--- src/rtl/oclib_prbs.sv ---
`default_nettype none
// ============================================================================
// Module   : oclib_prbs
// Purpose  : PRBS generator and self-synchronising checker with a runtime
//            selectable polynomial (PRBS7/15/23/31), valid/ready output
//            handshake, HUNT/LOCKED lock tracking and a saturating error count.
// Revision : 1.0 - initial release
// ----------------------------------------------------------------------------
// Ports
//   clock          : sole clock, rising edge
//   reset_n        : asynchronous active-low reset
//   mode[1:0]      : 0=PRBS7 1=PRBS15 2=PRBS23 3=PRBS31
//   gen_enable     : permits generation of new beats
//   gen_inject     : flips bit 0 of the beat loaded this cycle
//   gen_data       : generated beat, bit 0 earliest in time
//   gen_valid      : gen_data holds a beat
//   gen_ready      : consumer accepts gen_data
//   chk_data       : received beat to check
//   chk_valid      : chk_data holds a beat (no backpressure)
//   chk_clear      : zeroes chk_err_count
//   chk_locked     : checker is locked to the received sequence
//   chk_err_pulse  : one-cycle pulse per erroneous beat while locked
//   chk_err_count  : saturating count of bit errors seen while locked
// ============================================================================
module oclib_prbs #(
    parameter int WIDTH           = 32,
    parameter int LOCK_COUNT      = 8,
    parameter int UNLOCK_COUNT    = 4,
    parameter int ERR_COUNT_WIDTH = 32
) (
    input  logic                       clock,
    input  logic                       reset_n,
    input  logic [1:0]                 mode,
    input  logic                       gen_enable,
    input  logic                       gen_inject,
    output logic [WIDTH-1:0]           gen_data,
    output logic                       gen_valid,
    input  logic                       gen_ready,
    input  logic [WIDTH-1:0]           chk_data,
    input  logic                       chk_valid,
    input  logic                       chk_clear,
    output logic                       chk_locked,
    output logic                       chk_err_pulse,
    output logic [ERR_COUNT_WIDTH-1:0] chk_err_count
);

    localparam int POP_W = $clog2(WIDTH + 1);
    localparam int SUM_W = ((ERR_COUNT_WIDTH > POP_W) ? ERR_COUNT_WIDTH : POP_W) + 1;
    localparam int RUN_W = $clog2(LOCK_COUNT + 1);
    localparam int BAD_W = $clog2(UNLOCK_COUNT + 1);

    localparam logic [RUN_W-1:0]           RUN_LAST = RUN_W'(LOCK_COUNT - 1);
    localparam logic [BAD_W-1:0]           BAD_LAST = BAD_W'(UNLOCK_COUNT - 1);
    localparam logic [ERR_COUNT_WIDTH-1:0] CNT_MAX  = '1;

    typedef enum logic [0:0] {
        ST_HUNT   = 1'b0,
        ST_LOCKED = 1'b1
    } state_e;

    // ------------------------------------------------------------------
    // Registers
    // ------------------------------------------------------------------
    logic [1:0]                 mode_q;
    logic [30:0]                gen_state_q, gen_state_d;
    logic [WIDTH-1:0]           gen_data_q, gen_data_d;
    logic                       gen_valid_q, gen_valid_d;
    logic [30:0]                chk_hist_q, chk_hist_d;
    state_e                     state_q, state_d;
    logic [RUN_W-1:0]           run_q, run_d;
    logic [BAD_W-1:0]           bad_q, bad_d;
    logic [ERR_COUNT_WIDTH-1:0] cnt_q, cnt_d;
    logic                       pulse_q, pulse_d;

    // ------------------------------------------------------------------
    // Combinational helpers
    // ------------------------------------------------------------------
    logic [4:0]                 tap_hi;     // n-1
    logic [4:0]                 tap_lo;     // m-1
    logic                       mode_chg;
    logic                       gen_load;
    logic [30:0]                gen_lfsr;
    logic                       gen_fb;
    logic [WIDTH-1:0]           gen_beat;
    logic [30:0]                chk_hist;
    logic                       chk_pred;
    logic [WIDTH-1:0]           chk_err;
    logic [POP_W-1:0]           chk_pop;
    logic [SUM_W-1:0]           cnt_sum;
    logic [ERR_COUNT_WIDTH-1:0] cnt_sat;
    logic                       beat_clean;
    logic                       beat_nonzero;

    assign mode_chg = (mode != mode_q);
    assign gen_load = gen_enable && (!gen_valid_q || gen_ready);

    // Taps always follow the live mode input so that a load on the same
    // edge as a mode change already runs the new polynomial.
    always_comb begin
        tap_hi = 5'd6;
        tap_lo = 5'd5;
        case (mode)
            2'd0:    begin tap_hi = 5'd6;  tap_lo = 5'd5;  end
            2'd1:    begin tap_hi = 5'd14; tap_lo = 5'd13; end
            2'd2:    begin tap_hi = 5'd22; tap_lo = 5'd17; end
            default: begin tap_hi = 5'd30; tap_lo = 5'd27; end
        endcase
    end

    // ------------------------------------------------------------------
    // Generator: advance WIDTH bits from the (possibly reseeded) state
    // ------------------------------------------------------------------
    always_comb begin
        gen_lfsr = mode_chg ? '1 : gen_state_q;
        gen_fb   = 1'b0;
        gen_beat = '0;
        for (int i = 0; i < WIDTH; i++) begin
            gen_fb      = gen_lfsr[tap_hi] ^ gen_lfsr[tap_lo];
            gen_beat[i] = gen_fb;
            gen_lfsr    = {gen_lfsr[29:0], gen_fb};
        end
    end

    always_comb begin
        gen_state_d = mode_chg ? '1 : gen_state_q;
        gen_data_d  = gen_data_q;
        gen_valid_d = gen_valid_q;
        if (gen_load) begin
            gen_state_d   = gen_lfsr;
            gen_data_d    = gen_beat;
            // Injection touches only the output copy; the state stays clean.
            gen_data_d[0] = gen_beat[0] ^ gen_inject;
            gen_valid_d   = 1'b1;
        end else if (gen_ready && !gen_enable) begin
            gen_valid_d   = 1'b0;
        end
    end

    // ------------------------------------------------------------------
    // Checker: predict each bit from the received history, which already
    // contains the earlier bits of the same beat.
    // ------------------------------------------------------------------
    always_comb begin
        chk_hist = chk_hist_q;
        chk_pred = 1'b0;
        chk_err  = '0;
        for (int i = 0; i < WIDTH; i++) begin
            chk_pred   = chk_hist[tap_hi] ^ chk_hist[tap_lo];
            chk_err[i] = chk_pred ^ chk_data[i];
            chk_hist   = {chk_hist[29:0], chk_data[i]};
        end
    end

    always_comb begin
        chk_pop = '0;
        for (int i = 0; i < WIDTH; i++) begin
            chk_pop = chk_pop + POP_W'(chk_err[i]);
        end
    end

    assign chk_hist_d   = chk_valid ? chk_hist : chk_hist_q;
    assign beat_clean   = (chk_err == '0);
    assign beat_nonzero = |chk_data;
    assign cnt_sum      = SUM_W'(cnt_q) + SUM_W'(chk_pop);
    assign cnt_sat      = (cnt_sum > SUM_W'(CNT_MAX)) ? CNT_MAX : cnt_sum[ERR_COUNT_WIDTH-1:0];

    // ------------------------------------------------------------------
    // Lock FSM and error accounting
    // ------------------------------------------------------------------
    always_comb begin
        state_d = state_q;
        run_d   = run_q;
        bad_d   = bad_q;
        cnt_d   = cnt_q;
        pulse_d = 1'b0;
        if (mode_chg) begin
            // A new polynomial invalidates any lock; the error total survives.
            state_d = ST_HUNT;
            run_d   = '0;
            bad_d   = '0;
        end else if (chk_valid) begin
            case (state_q)
                ST_HUNT: begin
                    // An all-zero beat is "clean" against a zero history, so
                    // it must not count towards lock.
                    if (beat_clean && beat_nonzero) begin
                        if (run_q == RUN_LAST) begin
                            state_d = ST_LOCKED;
                            run_d   = '0;
                        end else begin
                            run_d   = run_q + RUN_W'(1);
                        end
                    end else begin
                        run_d = '0;
                    end
                end
                ST_LOCKED: begin
                    if (!beat_clean) begin
                        cnt_d   = cnt_sat;
                        pulse_d = 1'b1;
                        if (bad_q == BAD_LAST) begin
                            state_d = ST_HUNT;
                            bad_d   = '0;
                        end else begin
                            bad_d   = bad_q + BAD_W'(1);
                        end
                    end else begin
                        bad_d = '0;
                    end
                end
                default: state_d = ST_HUNT;
            endcase
        end
        if (chk_clear) begin
            cnt_d = '0;
        end
    end

    always_ff @(posedge clock or negedge reset_n) begin
        if (!reset_n) begin
            mode_q      <= 2'd0;
            gen_state_q <= '1;
            gen_data_q  <= '0;
            gen_valid_q <= 1'b0;
            chk_hist_q  <= '0;
            state_q     <= ST_HUNT;
            run_q       <= '0;
            bad_q       <= '0;
            cnt_q       <= '0;
            pulse_q     <= 1'b0;
        end else begin
            mode_q      <= mode;
            gen_state_q <= gen_state_d;
            gen_data_q  <= gen_data_d;
            gen_valid_q <= gen_valid_d;
            chk_hist_q  <= chk_hist_d;
            state_q     <= state_d;
            run_q       <= run_d;
            bad_q       <= bad_d;
            cnt_q       <= cnt_d;
            pulse_q     <= pulse_d;
        end
    end

    assign gen_data      = gen_data_q;
    assign gen_valid     = gen_valid_q;
    assign chk_locked    = (state_q == ST_LOCKED);
    assign chk_err_pulse = pulse_q;
    assign chk_err_count = cnt_q;

endmodule
`default_nettype wire

--- config.mk ---
export PLATFORM = ihp-sg13g2
export DESIGN_NAME = oclib_prbs
export DESIGN_NICKNAME = d
export VERILOG_FILES = /design/src/rtl/oclib_prbs.sv
export SDC_FILE = /design/constraint.sdc
export NUM_CORES = 1
export LEC_CHECK = 0
export BUFFER_PORTS_ARGS = -buffer_cell sg13g2_buf_2
export CAP_MARGIN = 20
export CORE_MARGIN = 25
export CORE_UTILIZATION = 40
export CTS_BUF_LIST = sg13g2_buf_4 sg13g2_buf_8 sg13g2_buf_16
export CTS_CLUSTER_DIAMETER = 30
export DETAILED_ROUTE_END_ITERATION = 6
export HOLD_SLACK_MARGIN = 0.12
export PLACE_DENSITY_LB_ADDON = 0.12
export SLEW_MARGIN = 10
export SYNTH_ARGS = -nofsm -noshare
export SYNTH_HDL_FRONTEND = slang
export SYNTH_SLANG_ARGS = --single-unit
--- constraint.sdc ---
create_clock -name clock -period 5.3 [get_ports clock]
set_clock_uncertainty 0.2 [all_clocks]
set_input_delay 1.06 -clock clock [delete_from_list [all_inputs] [get_ports clock]]
set_output_delay 1.06 -clock clock [all_outputs]
set_load 0.01 [all_outputs]
==> impl_metrics.yaml, run 1 <==
logic_synthesis:
  ys_types: 36
  synth_nets: 1493
  syn_area_per_cell_um2: 15.2
  synth-simple-area-share_pct: 16.8
  ys.flop_type: "dfrbpq_1"
  synth_xor_area_share_pct: 14.6
  ys_seq_elements: 138
  synth_compound_area_share_pct: 13.1
  synth_warnings: 1
  yosysSeqAreaShare_pct: 30.6
  syn-cell-area_um2: 22100
  synthMuxAreaShare_pct: 15.3
  syn_inst: 1452
  synth_comb_area_leader: "simple AND/OR/NAND/NOR gates"
routing:
  initialDrtViolationCount: 636
  drt-total-wl_um: 54100
  metal2Wirelength_um: 25700
  post-route-drc-count: 0
  vias: 10900
  wl_per_cell_um: 33.6
  dr.pass1.iters: 4
  antenna_left: 0
  vias_per_cell: 6.74
  dr_wl_metal3_um: 27000
  route.metal4.wl_um: 1400
cts:
  cts_tree: "built"
  cts_root_buf: "buf_8"
  clock_path_buffers: 3
  clock_sinks: 138
  cts_inserted_buffers: 49
  clock_latency_ns: 0.38
  path_clk_slew_ns: 0.02
  cts_resized: 0
  htree_num_levels: 5
floorplanning:
  taps: 0
  die_x_um: 285
  fp.dieArea_um2: 81200
  die_y_um: 285
  row_count: 61
  start_util_pct: 40.9
  coreArea_um2: 54000
  io_pins: 108
sta:
  worstMarginPinSlew_ns: 0.461
  fin_crit_ns: 4.87
  fmax_ghz: 0.205
  max_slew_margin_pct: 81.6
  setup_ws_ns: 0.427
  min_period_over_period_pct: 91.9
  setup-violations-final: 0
  drv_fanout: 1
  drv_slew: 0
  hold_viol_final: 0
  finalSetupTns_ns: 0
  rsz0062_at_grt: "no"
global_route:
  grt-ovfl-total: 0
  grtUsagemetal2_pct: 19.2
  grtUsagemetal3_pct: 15.6
  grt_usage_pct: 8.65
  grt_pass1_vias: 11300
  global_route.usage.metal4_pct: 0.190
  grt_pass1_wl_um: 81200
  grt_max_degree: 17
  antenna_found_initial: 0
  top_usage_layer: "Metal2"
critical_path:
  path_cells: "buf_2 -> buf_2 -> buf_8 -> buf_2 -> mux4_1 -> xor2_1 -> xnor2_1 -> nor2b_1 -> o21ai_1 -> a21o_1 -> a21o_1 -> and2_1 -> xnor2_1 -> a21o_1 -> a221oi_1 -> xnor2_1 -> nand2_2 -> a221oi_1 -> nor4_2 -> nor4_2 -> nor2_2 -> buf_1 -> and3_1 -> nor3_1"
  crit_type: "in2reg"
  cp.required_ns: 5.34
  cp_slowest_cell: "nor4_2"
  start_kind: "primary input"
  cp_max_fo: 8
  endpoint_kind: "register"
  slowest_delay_ns: 0.34
  crit_arrival_ns: 4.91
job:
  maxCapViolations: 0
final_layout:
  nFillCells: 3303
  drive_above_1_share_pct: 10.7
  diodes: 0
  finalNetCount: 1644
  multi_input_area_um2: 13200
  fin_util_pct: 45.4
  area_growth_pct: 10.9
  ff_latch_area_um2: 6760
power:
  ir_worst_vdd_mv: 15.0
  p_per_area_nw_per_um2: 244
  p_leak_uw: 1.98
place:
  pre_cts_ws_ns: 0.0819
  port_buffers: 107
  place_hpwl_um: 42300
  place_congestion: 0.524
min_path:
  hold_path_class: "reg2reg"
run_status:
  run_status: "complete, but fails checks"
  violations: "fanout limit"
[registers in the layout, summed over array words and instances (netlist names)]
name           count
chk_err_pulse      1
chk_hist_q        31
run_q              4
chk_locked         1
gen_state_q       31
chk_err_count     32
gen_valid          1
bad_q              3
mode_q             2
gen_data          32
[cells in the mapped netlist (3+ instances only)]
| cell | n | area share (%) |
|---|---|---|
| buf_2 | 15 | 0.62 |
| nand3_1 | 34 | 1.4 |
| or3_1 | 3 | 0.17 |
| nand3b_1 | 3 | 0.17 |
| mux4_1 | 57 | 9.8 |
| nor3_1 | 40 | 1.6 |
| inv_1 | 66 | 1.6 |
| a21oi_1 | 111 | 4.6 |
| buf_8 | 11 | 1.2 |
| buf_4 | 17 | 1.1 |
| a22oi_1 | 29 | 1.4 |
| and3_1 | 16 | 0.92 |
| and2_1 | 38 | 1.6 |
| buf_1 | 146 | 4.8 |
| nand2b_1 | 13 | 0.53 |
| nor2b_1 | 16 | 0.66 |
| and4_1 | 7 | 0.46 |
| or2_1 | 18 | 0.74 |
| o21ai_1 | 89 | 3.7 |
| nand4_1 | 9 | 0.44 |
| dfrbpq_1 | 138 | 31 |
| xor2_1 | 74 | 4.9 |
| xnor2_1 | 148 | 9.7 |
| nor2_1 | 102 | 3.4 |
| a221oi_1 | 16 | 1.1 |
| mux2_1 | 67 | 5.5 |
| nor4_1 | 20 | 0.99 |
| nand2_1 | 97 | 3.2 |
| a21o_1 | 41 | 2.4 |
[per-stage QoR]
step / hold slack, ns / power, uW / cell area, um^2 / cells
after global routing: 0.131 / 6420 / 24500 / 1611
after detailed placement: 0.0661 / 4650 / 22500 / 1523
after global placement: 0.0635 / 4630 / 22500 / 1523
after CTS: 0.121 / 6020 / 24500 / 1611
after floorplan: 0.0493 / 4110 / 22100 / 1452
final: 0.112 / 5990 / 24500 / 1611
[worst paths after layout]
check / from / endpoint / slack, ns / cells past startpoint
worst max-delay path: mode[1] / chk_err_count[6]$_DFFE_PN0P_ / 0.43 / 24
worst min-delay path: gen_data[2]$_DFFE_PN0P_ / gen_data[2]$_DFFE_PN0P_ / 0.11 / 2
worst max register to register: chk_hist_q[5]$_DFFE_PN0P_ / chk_err_count[6]$_DFFE_PN0P_ / 1.07 / 20
worst min register to register: gen_data[2]$_DFFE_PN0P_ / gen_data[2]$_DFFE_PN0P_ / 0.11 / 2
max in group asynchronous: reset_n / chk_err_count[2]$_DFFE_PN0P_ / 3.07 / 5
min in group asynchronous: reset_n / gen_data[21]$_DFFE_PN0P_ / 0.74 / 1
[cells in the final DEF, fill, tap and decap left out, drive strengths merged]
cell | Yosys | routed
and3 | 16 | 16
or4 | 2 | 2
or2 | 18 | 18
o21ai | 89 | 89
nand3 | 34 | 34
xnor2 | 148 | 148
nor4 | 22 | 22
nand3b | 3 | 3
a21o | 41 | 41
dlygate4sd3 | 0 | 29
nor2b | 16 | 16
nand2 | 99 | 99
nand2b | 13 | 13
nor3 | 41 | 41
a22oi | 29 | 29
a221oi | 16 | 16
a21oi | 111 | 111
inv | 67 | 77
buf | 190 | 310
mux4 | 57 | 57
xor2 | 74 | 74
and2 | 38 | 38
dfrbpq | 138 | 138
nand4 | 9 | 9
or3 | 3 | 3
mux2 | 67 | 67
nor2 | 104 | 104
and4 | 7 | 7
[power breakdown]
| group | internal [uW] | switching (uW) |
|---|---|---|
| combinational | 1360 | 1700 |
| sequential | 1530 | 81.1 |
| clock | 900 | 406 |
| total | 3790 | 2190 |
[final cells by class]
| type | instances | share of cell area (%) |
|---|---|---|
| Clock buffer | 49 | 6.14 |
| Clock inverter | 10 | 0.222 |
| Inverter | 67 | 1.50 |
| Multi-Input combinational cell | 1057 | 53.9 |
| Sequential cell | 138 | 27.6 |
| Timing Repair Buffer | 290 | 10.6 |
[critical path: cells and delay by family]
family / cells / cell delay [ns]
buf+inv: 5 / 0.77
xor+xnor: 4 / 0.78
mux: 1 / 0.16
simple gates: 8 / 1.20
compound gates: 6 / 0.93
[routing by layer]
| metal | up-vias | share of wire, % |
|---|---|---|
| Metal1 | 5413 | - |
| Metal2 | 5231 | 47 |
| Metal3 | 203 | 50 |
| Metal4 | 8 | 2.6 |
| Metal5 | - | 0.078 |
[cells by family after synthesis]
family | count (synthesis)
DFF | 138
buffers and inverters | 257
xor gates and xnor gates | 222
AOI/OAI and AO/OA | 286
and+or+nand+nor | 425
muxes | 124
[timing repair]
action                    in CTS  in global routing
setup buffers                  0                  0
hold endpoints to repair      29                  0
hold buffers                  29                  0
(Power assumes the default switching activity.)
==> inputs of run 2 (changes only) <==
--- a/config.mk
+++ b/config.mk
@@ -9,7 +9,7 @@
 export CAP_MARGIN = 20
 export CORE_MARGIN = 25
 export CORE_UTILIZATION = 40
-export CTS_BUF_LIST = sg13g2_buf_4 sg13g2_buf_8 sg13g2_buf_16
+export CTS_BUF_LIST = sg13g2_buf_16
 export CTS_CLUSTER_DIAMETER = 30
 export DETAILED_ROUTE_END_ITERATION = 6
 export HOLD_SLACK_MARGIN = 0.12
==> constraint.sdc (replaced) <==
create_clock -name clock -period 5.3 [get_ports clock]
set_clock_uncertainty 0.2 [all_clocks]
set_input_delay 0.795 -clock clock [delete_from_list [all_inputs] [get_ports clock]]
set_output_delay 0.795 -clock clock [all_outputs]
set_load 0.01 [all_outputs]
==> run 2 against run 1 <==
Effect of this change: the run still ends with fanout limit unresolved; cell count fell by 0.93%; first-iteration DRC count up 2.2%; clock-buffer cell count unchanged; setup slack worse by 0.043 ns; sequential power about the same; highest routed layer unchanged.
==> impl_metrics.yaml, run 2 (synthesis gave the netlist of run 1 again) <==
cts:
  clock_sinks: 138
  htree_num_levels: 5
  cts_tree: "built"
  clock_path_buffers: 3
  path_clk_slew_ns: 0.02
  clock_latency_ns: 0.29
  cts_root_buf: "buf_16"
  cts_inserted_buffers: 49
  post-cts-setup-buffers: 0
sta:
  drv_slew: 0
  worstMarginPinSlew_ns: 0.506
  finalSetupTns_ns: 0
  min_period_over_period_pct: 92.7
  rsz0062_at_grt: "no"
  fmax_ghz: 0.203
  drv_fanout: 1
  fin_crit_ns: 4.92
  setup-violations-final: 0
  hold_viol_final: 0
  max_slew_margin_pct: 79.8
  setup_ws_ns: 0.384
global_route:
  antenna_found_initial: 0
  grt_pass1_vias: 11200
  grt_max_degree: 17
  grt-ovfl-total: 0
  grt_usage_pct: 8.77
  grt_pass1_wl_um: 82200
critical_path:
  cp_slowest_cell: "nor3_1"
  endpoint_kind: "register"
  cp_max_fo: 8
  slowest_delay_ns: 0.44
  cp.required_ns: 5.24
  start_kind: "primary input"
  path_cells: "buf_2 -> buf_2 -> buf_1 -> buf_1 -> mux4_1 -> xnor2_1 -> xor2_1 -> xor2_1 -> o21ai_1 -> and4_1 -> or4_1 -> xnor2_1 -> xnor2_1 -> xnor2_1 -> xnor2_1 -> xnor2_1 -> a221oi_1 -> nor4_1 -> nor4_2 -> nor3_1 -> nand3_1 -> a221oi_1"
  crit_type: "in2reg"
  crit_top_cell: "xnor2_1"
  crit_arrival_ns: 4.86
final_layout:
  design_area_um2: 25100
  finalNetCount: 1629
  drive_above_1_share_pct: 10.7
  final_cell_mix: "148 x xnor2_1, 138 x dfrbpq_1, 129 x buf_1"
  nFillCells: 3198
  area_growth_pct: 13.7
  diodes: 0
  final_common_cell: "xnor2_1"
place:
  dpl-instance-area_um2: 22300
  port_buffers: 107
  place_congestion: 0.531
  place_hpwl_um: 42500
  pre_cts_ws_ns: 0.105
routing:
  top_layer: "Metal5"
  wl_per_cell_um: 34.2
  vias_per_cell: 6.76
  dr.pass1.iters: 5
  initialDrtViolationCount: 650
  post-route-drc-count: 0
  vias: 10800
  drt-total-wl_um: 54600
  dr_wl_metal3_um: 26800
  metal2Wirelength_um: 26000
  antenna_left: 0
  route.metal4.wl_um: 1580
power:
  ir_worst_vdd_mv: 26.5
  finalPower_uw: 6520
  p_per_area_nw_per_um2: 260
  p_leak_uw: 1.97
floorplanning:
  coreArea_um2: 54000
  taps: 0
  fp.dieArea_um2: 81200
  io_pins: 108
  die_x_um: 285
  row_count: 61
  start_util_pct: 40.9
  die_y_um: 285
run_status:
  run_status: "complete, but fails checks"
  violations: "fanout limit"
job:
  maxCapViolations: 0
min_path:
  hold_path_class: "reg2reg"
-- run 2: final cells by class --
| cell class | instances | area, um^2 | area share [%] |
|---|---|---|---|
| Multi-Input combinational cell | 1057 | 13200 | 52.6 |
| Sequential cell | 138 | 6760 | 26.9 |
| Clock inverter | 10 | 54.4 | 0.217 |
| Clock buffer | 49 | 2220 | 8.85 |
| Inverter | 67 | 367 | 1.46 |
| Timing Repair Buffer | 275 | 2500 | 9.96 |
-- run 2: worst paths after layout --
| kind | startpoint | endpoint | depth (start not counted) | slack, ns |
|---|---|---|---|---|
| max | mode[0] | chk_err_count[30]$_DFFE_PN0P_ | 22 | 0.38 |
| min reg2reg | gen_data[4]$_DFFE_PN0P_ | gen_data[4]$_DFFE_PN0P_ | 2 | 0.12 |
| min | gen_data[4]$_DFFE_PN0P_ | gen_data[4]$_DFFE_PN0P_ | 2 | 0.12 |
| max reg2reg | chk_hist_q[5]$_DFFE_PN0P_ | chk_err_count[18]$_DFFE_PN0P_ | 20 | 0.92 |
| max in group asynchronous | reset_n | chk_err_count[29]$_DFFE_PN0P_ | 5 | 3.30 |
| min in group asynchronous | reset_n | gen_valid$_DFFE_PN0P_ | 1 | 0.53 |
-- run 2: per-stage QoR --
| stage | utilization (%) | hold slack, ns | std cells |
|---|---|---|---|
| 6_report | 46.5 | 0.115 | 1596 |
| 5_1_grt | 46.5 | 0.129 | 1596 |
| 4_1_cts | 46.5 | 0.120 | 1596 |
| 3_5_place_dp | 41.3 | 0.0627 | 1504 |
| 3_3_place_gp | 41.3 | 0.0601 | 1504 |
| 2_1_floorplan | - | 0.0493 | 1452 |
-- run 2: repair_timing --
item | 4_1_cts | 5_1_grt
hold buffers | 33 | 0
endpoints found under the hold margin | 33 | 0
gates resized for setup | 0 | 0
-- run 2: critical path, delay by kind of cell --
kind / cells / cell delay (ns)
buffers and inverters: 4 / 0.78
AOI/OAI and AO/OA: 3 / 0.48
xor gates and xnor gates: 8 / 1.30
and+or+nand+nor: 6 / 1.26
muxes: 1 / 0.25
-- run 2: report_power, final --
group | total [uW] | switching (uW) | internal (uW)
registers | 1610 | 79.5 | 1530
clock network | 1830 | 484 | 1340
logic | 3080 | 1730 | 1360
total | 6520 | 2290 | 4230
-- run 2: per-layer routing --
metal,GRT usage (%),up-vias
Metal5,0.0932,-
Metal4,0.0791,16
Metal3,15.5,232
Metal2,19.8,5155
Metal1,-,5382
==> inputs of run 3 (changes only) <==
--- a/config.mk
+++ b/config.mk
@@ -14,6 +14,7 @@
 export DETAILED_ROUTE_END_ITERATION = 6
 export HOLD_SLACK_MARGIN = 0.12
 export PLACE_DENSITY_LB_ADDON = 0.12
+export RECOVER_POWER = 25
 export SLEW_MARGIN = 10
 export SYNTH_ARGS = -nofsm -noshare
 export SYNTH_HDL_FRONTEND = slang
==> run 3 against run 2 <==
Effect of this change: the flow still finishes with violations (fanout limit); routed wire length is 0.11% higher; utilization barely moved; clock-buffer cell count is the same; worst hold slack is essentially flat; sequential share of layout area about the same; largest power group unchanged.
==> impl_metrics.yaml, run 3 (synthesis gave the netlist of run 1 again) <==
floorplanning:
  coreArea_um2: 54000
  taps: 0
  row_count: 61
  start_util_pct: 40.9
  die_x_um: 285
  io_pins: 108
  die_y_um: 285
  fp.dieArea_um2: 81200
power:
  ir_worst_vdd_mv: 26.6
  p_clk_share_pct: 28.0
  seq_power_share_pct: 24.7
  power_switching_uw: 2290
  combPwrFrac_pct: 47.3
  p_sw_share_pct: 35.1
  p_per_area_nw_per_um2: 260
  p_int_uw: 4230
  p_leak_uw: 1.97
place:
  dpl-instance-area_um2: 22300
  port_buffers: 107
  place_congestion: 0.531
  place_hpwl_um: 42500
cts:
  cts_inserted_buffers: 49
  htree_num_levels: 5
  clock_path_buffers: 3
  clock_latency_ns: 0.30
  cts_resized: 0
  path_clk_slew_ns: 0.02
  post-cts-setup-buffers: 0
  clock_sinks: 138
  cts_tree: "built"
  cts_root_buf: "buf_16"
critical_path:
  r2r_start: "chk_hist_q[5]$_DFFE_PN0P_"
  endpoint_kind: "register"
  path_cells: "buf_2 -> buf_2 -> buf_1 -> buf_1 -> mux4_1 -> xnor2_1 -> xor2_1 -> xor2_1 -> o21ai_1 -> and4_1 -> or4_1 -> xnor2_1 -> xnor2_1 -> xnor2_1 -> xnor2_1 -> xnor2_1 -> a221oi_1 -> nor4_1 -> nor4_2 -> nor3_1 -> nand3_1 -> a221oi_1"
  cp.required_ns: 5.24
  r2r_end: "chk_err_count[18]$_DFFE_PN0P_"
  cp_top_family: "XOR/XNOR gates"
  slowest_delay_ns: 0.44
  r2r_slack_ns: 0.90
  start_kind: "primary input"
  crit_top_cell: "xnor2_1"
  crit_type: "in2reg"
  crit_buf_inv: 4
  cp_max_fo: 8
  crit_arrival_ns: 4.85
  r2r_cells: 20
  cp_slowest_cell: "nor3_1"
final_layout:
  area_growth_pct: 13.7
  diodes: 0
  final_cell_mix: "148 x xnor2_1, 138 x dfrbpq_1, 134 x buf_1"
  drive_above_1_share_pct: 10.3
  finalNetCount: 1629
  final_common_cell: "xnor2_1"
  design_area_um2: 25100
run_status:
  run_status: "complete, but fails checks"
  violations: "fanout limit"
routing:
  vias: 10800
  dr.pass1.iters: 4
  drt-total-wl_um: 54700
  initialDrtViolationCount: 634
  post-route-drc-count: 0
  antenna_left: 0
  vias_per_cell: 6.75
  wl_per_cell_um: 34.3
min_path:
  hold_depth: 2
  worstHoldStart: "gen_data[4]$_DFFE_PN0P_"
  hold_path_class: "reg2reg"
  whs_endpoint: "gen_data[4]$_DFFE_PN0P_"
sta:
  worstMarginPinSlew_ns: 0.507
  finalSetupTns_ns: 0
  drv_slew: 0
  rsz0062_at_grt: "no"
  drv_fanout: 1
  hold_viol_final: 0
  min_period_over_period_pct: 92.5
  max_slew_margin_pct: 79.8
  setup-violations-final: 0
  fmax_ghz: 0.204
  fin_crit_ns: 4.90
global_route:
  antenna_found_initial: 0
  grt_max_degree: 17
  grt_pass1_vias: 11200
  grt_pass1_wl_um: 82200
  grt-ovfl-total: 0
  grt_usage_pct: 8.77
job:
  maxCapViolations: 0
==> run 3: cell count changes in the layout (fill, tap and decap cells not counted) <==
| cell | delta |
|---|---|
| buf_2 | -5 |
| buf_1 | +5 |
==> run 3: per-stage QoR <==
step,total power (uW),hold WS [ns],util [%],setup slack [ns],instances
final,6520,0.116,46.5,0.395,1596
after CTS,6570,0.120,46.5,0.399,1596
after detailed placement,4660,0.0627,41.3,0.105,1504
after global routing,6990,0.129,46.5,0.00799,1596
after global placement,4650,0.0601,41.3,0.181,1504
after floorplan,4110,0.0493,-,1.06,1452
==> run 3: worst max-delay path by stage <==
stage	start	endpoint	slack [ns]	cells past startpoint
after global routing	mode[0]	chk_err_count[30]$_DFFE_PN0P_	0.008	21
after CTS	mode[0]	chk_err_count[30]$_DFFE_PN0P_	0.40	22
after floorplan	mode[1]	chk_err_count[19]$_DFFE_PN0P_	1.06	24
final	mode[0]	chk_err_count[30]$_DFFE_PN0P_	0.40	22
after detailed placement	mode[0]	chk_err_count[30]$_DFFE_PN0P_	0.11	22
after global placement	mode[0]	chk_err_count[30]$_DFFE_PN0P_	0.18	22
==> run 3: area by class of cell <==
| class | count | area (um^2) |
|---|---|---|
| repair buffers | 275 | 2490 |
| multi-input cells | 1057 | 13200 |
| clock inverters | 10 | 54.4 |
| clock buffers | 49 | 2220 |
| flip-flops and latches | 138 | 6760 |
| inverters | 67 | 367 |
| fillers | 3202 | 28900 |
==> run 3: timing repair <==
item | 4_1_cts | 5_1_grt
hold buffers | 33 | 0
setup endpoints to repair | 0 | 0
endpoints found under the hold margin | 33 | 0
==> run 3: metal layers <==
layer,track usage (%),up-vias,wire [um]
Metal1,-,5381,-
Metal2,19.8,5161,26200
Metal3,15.5,216,26900
Metal4,0.0791,11,1500
Metal5,0.0932,-,173
==> run 3: tightest hold or removal path: stages (launching register included) <==
cell	delay, ns
dfrbpq_1	0.17
nor2_1	0.07
a21oi_1	0.04
==> run 3: power groups by stage <==
stage / Combinational (uW) / Clock [uW] / Sequential, uW
after floorplan: 2530 / 0 / 1580
after global placement: 3030 / 0 / 1620
after detailed placement: 3040 / 0 / 1620
after CTS: 3110 / 1850 / 1610
after global routing: 3460 / 1910 / 1620
final: 3080 / 1830 / 1610
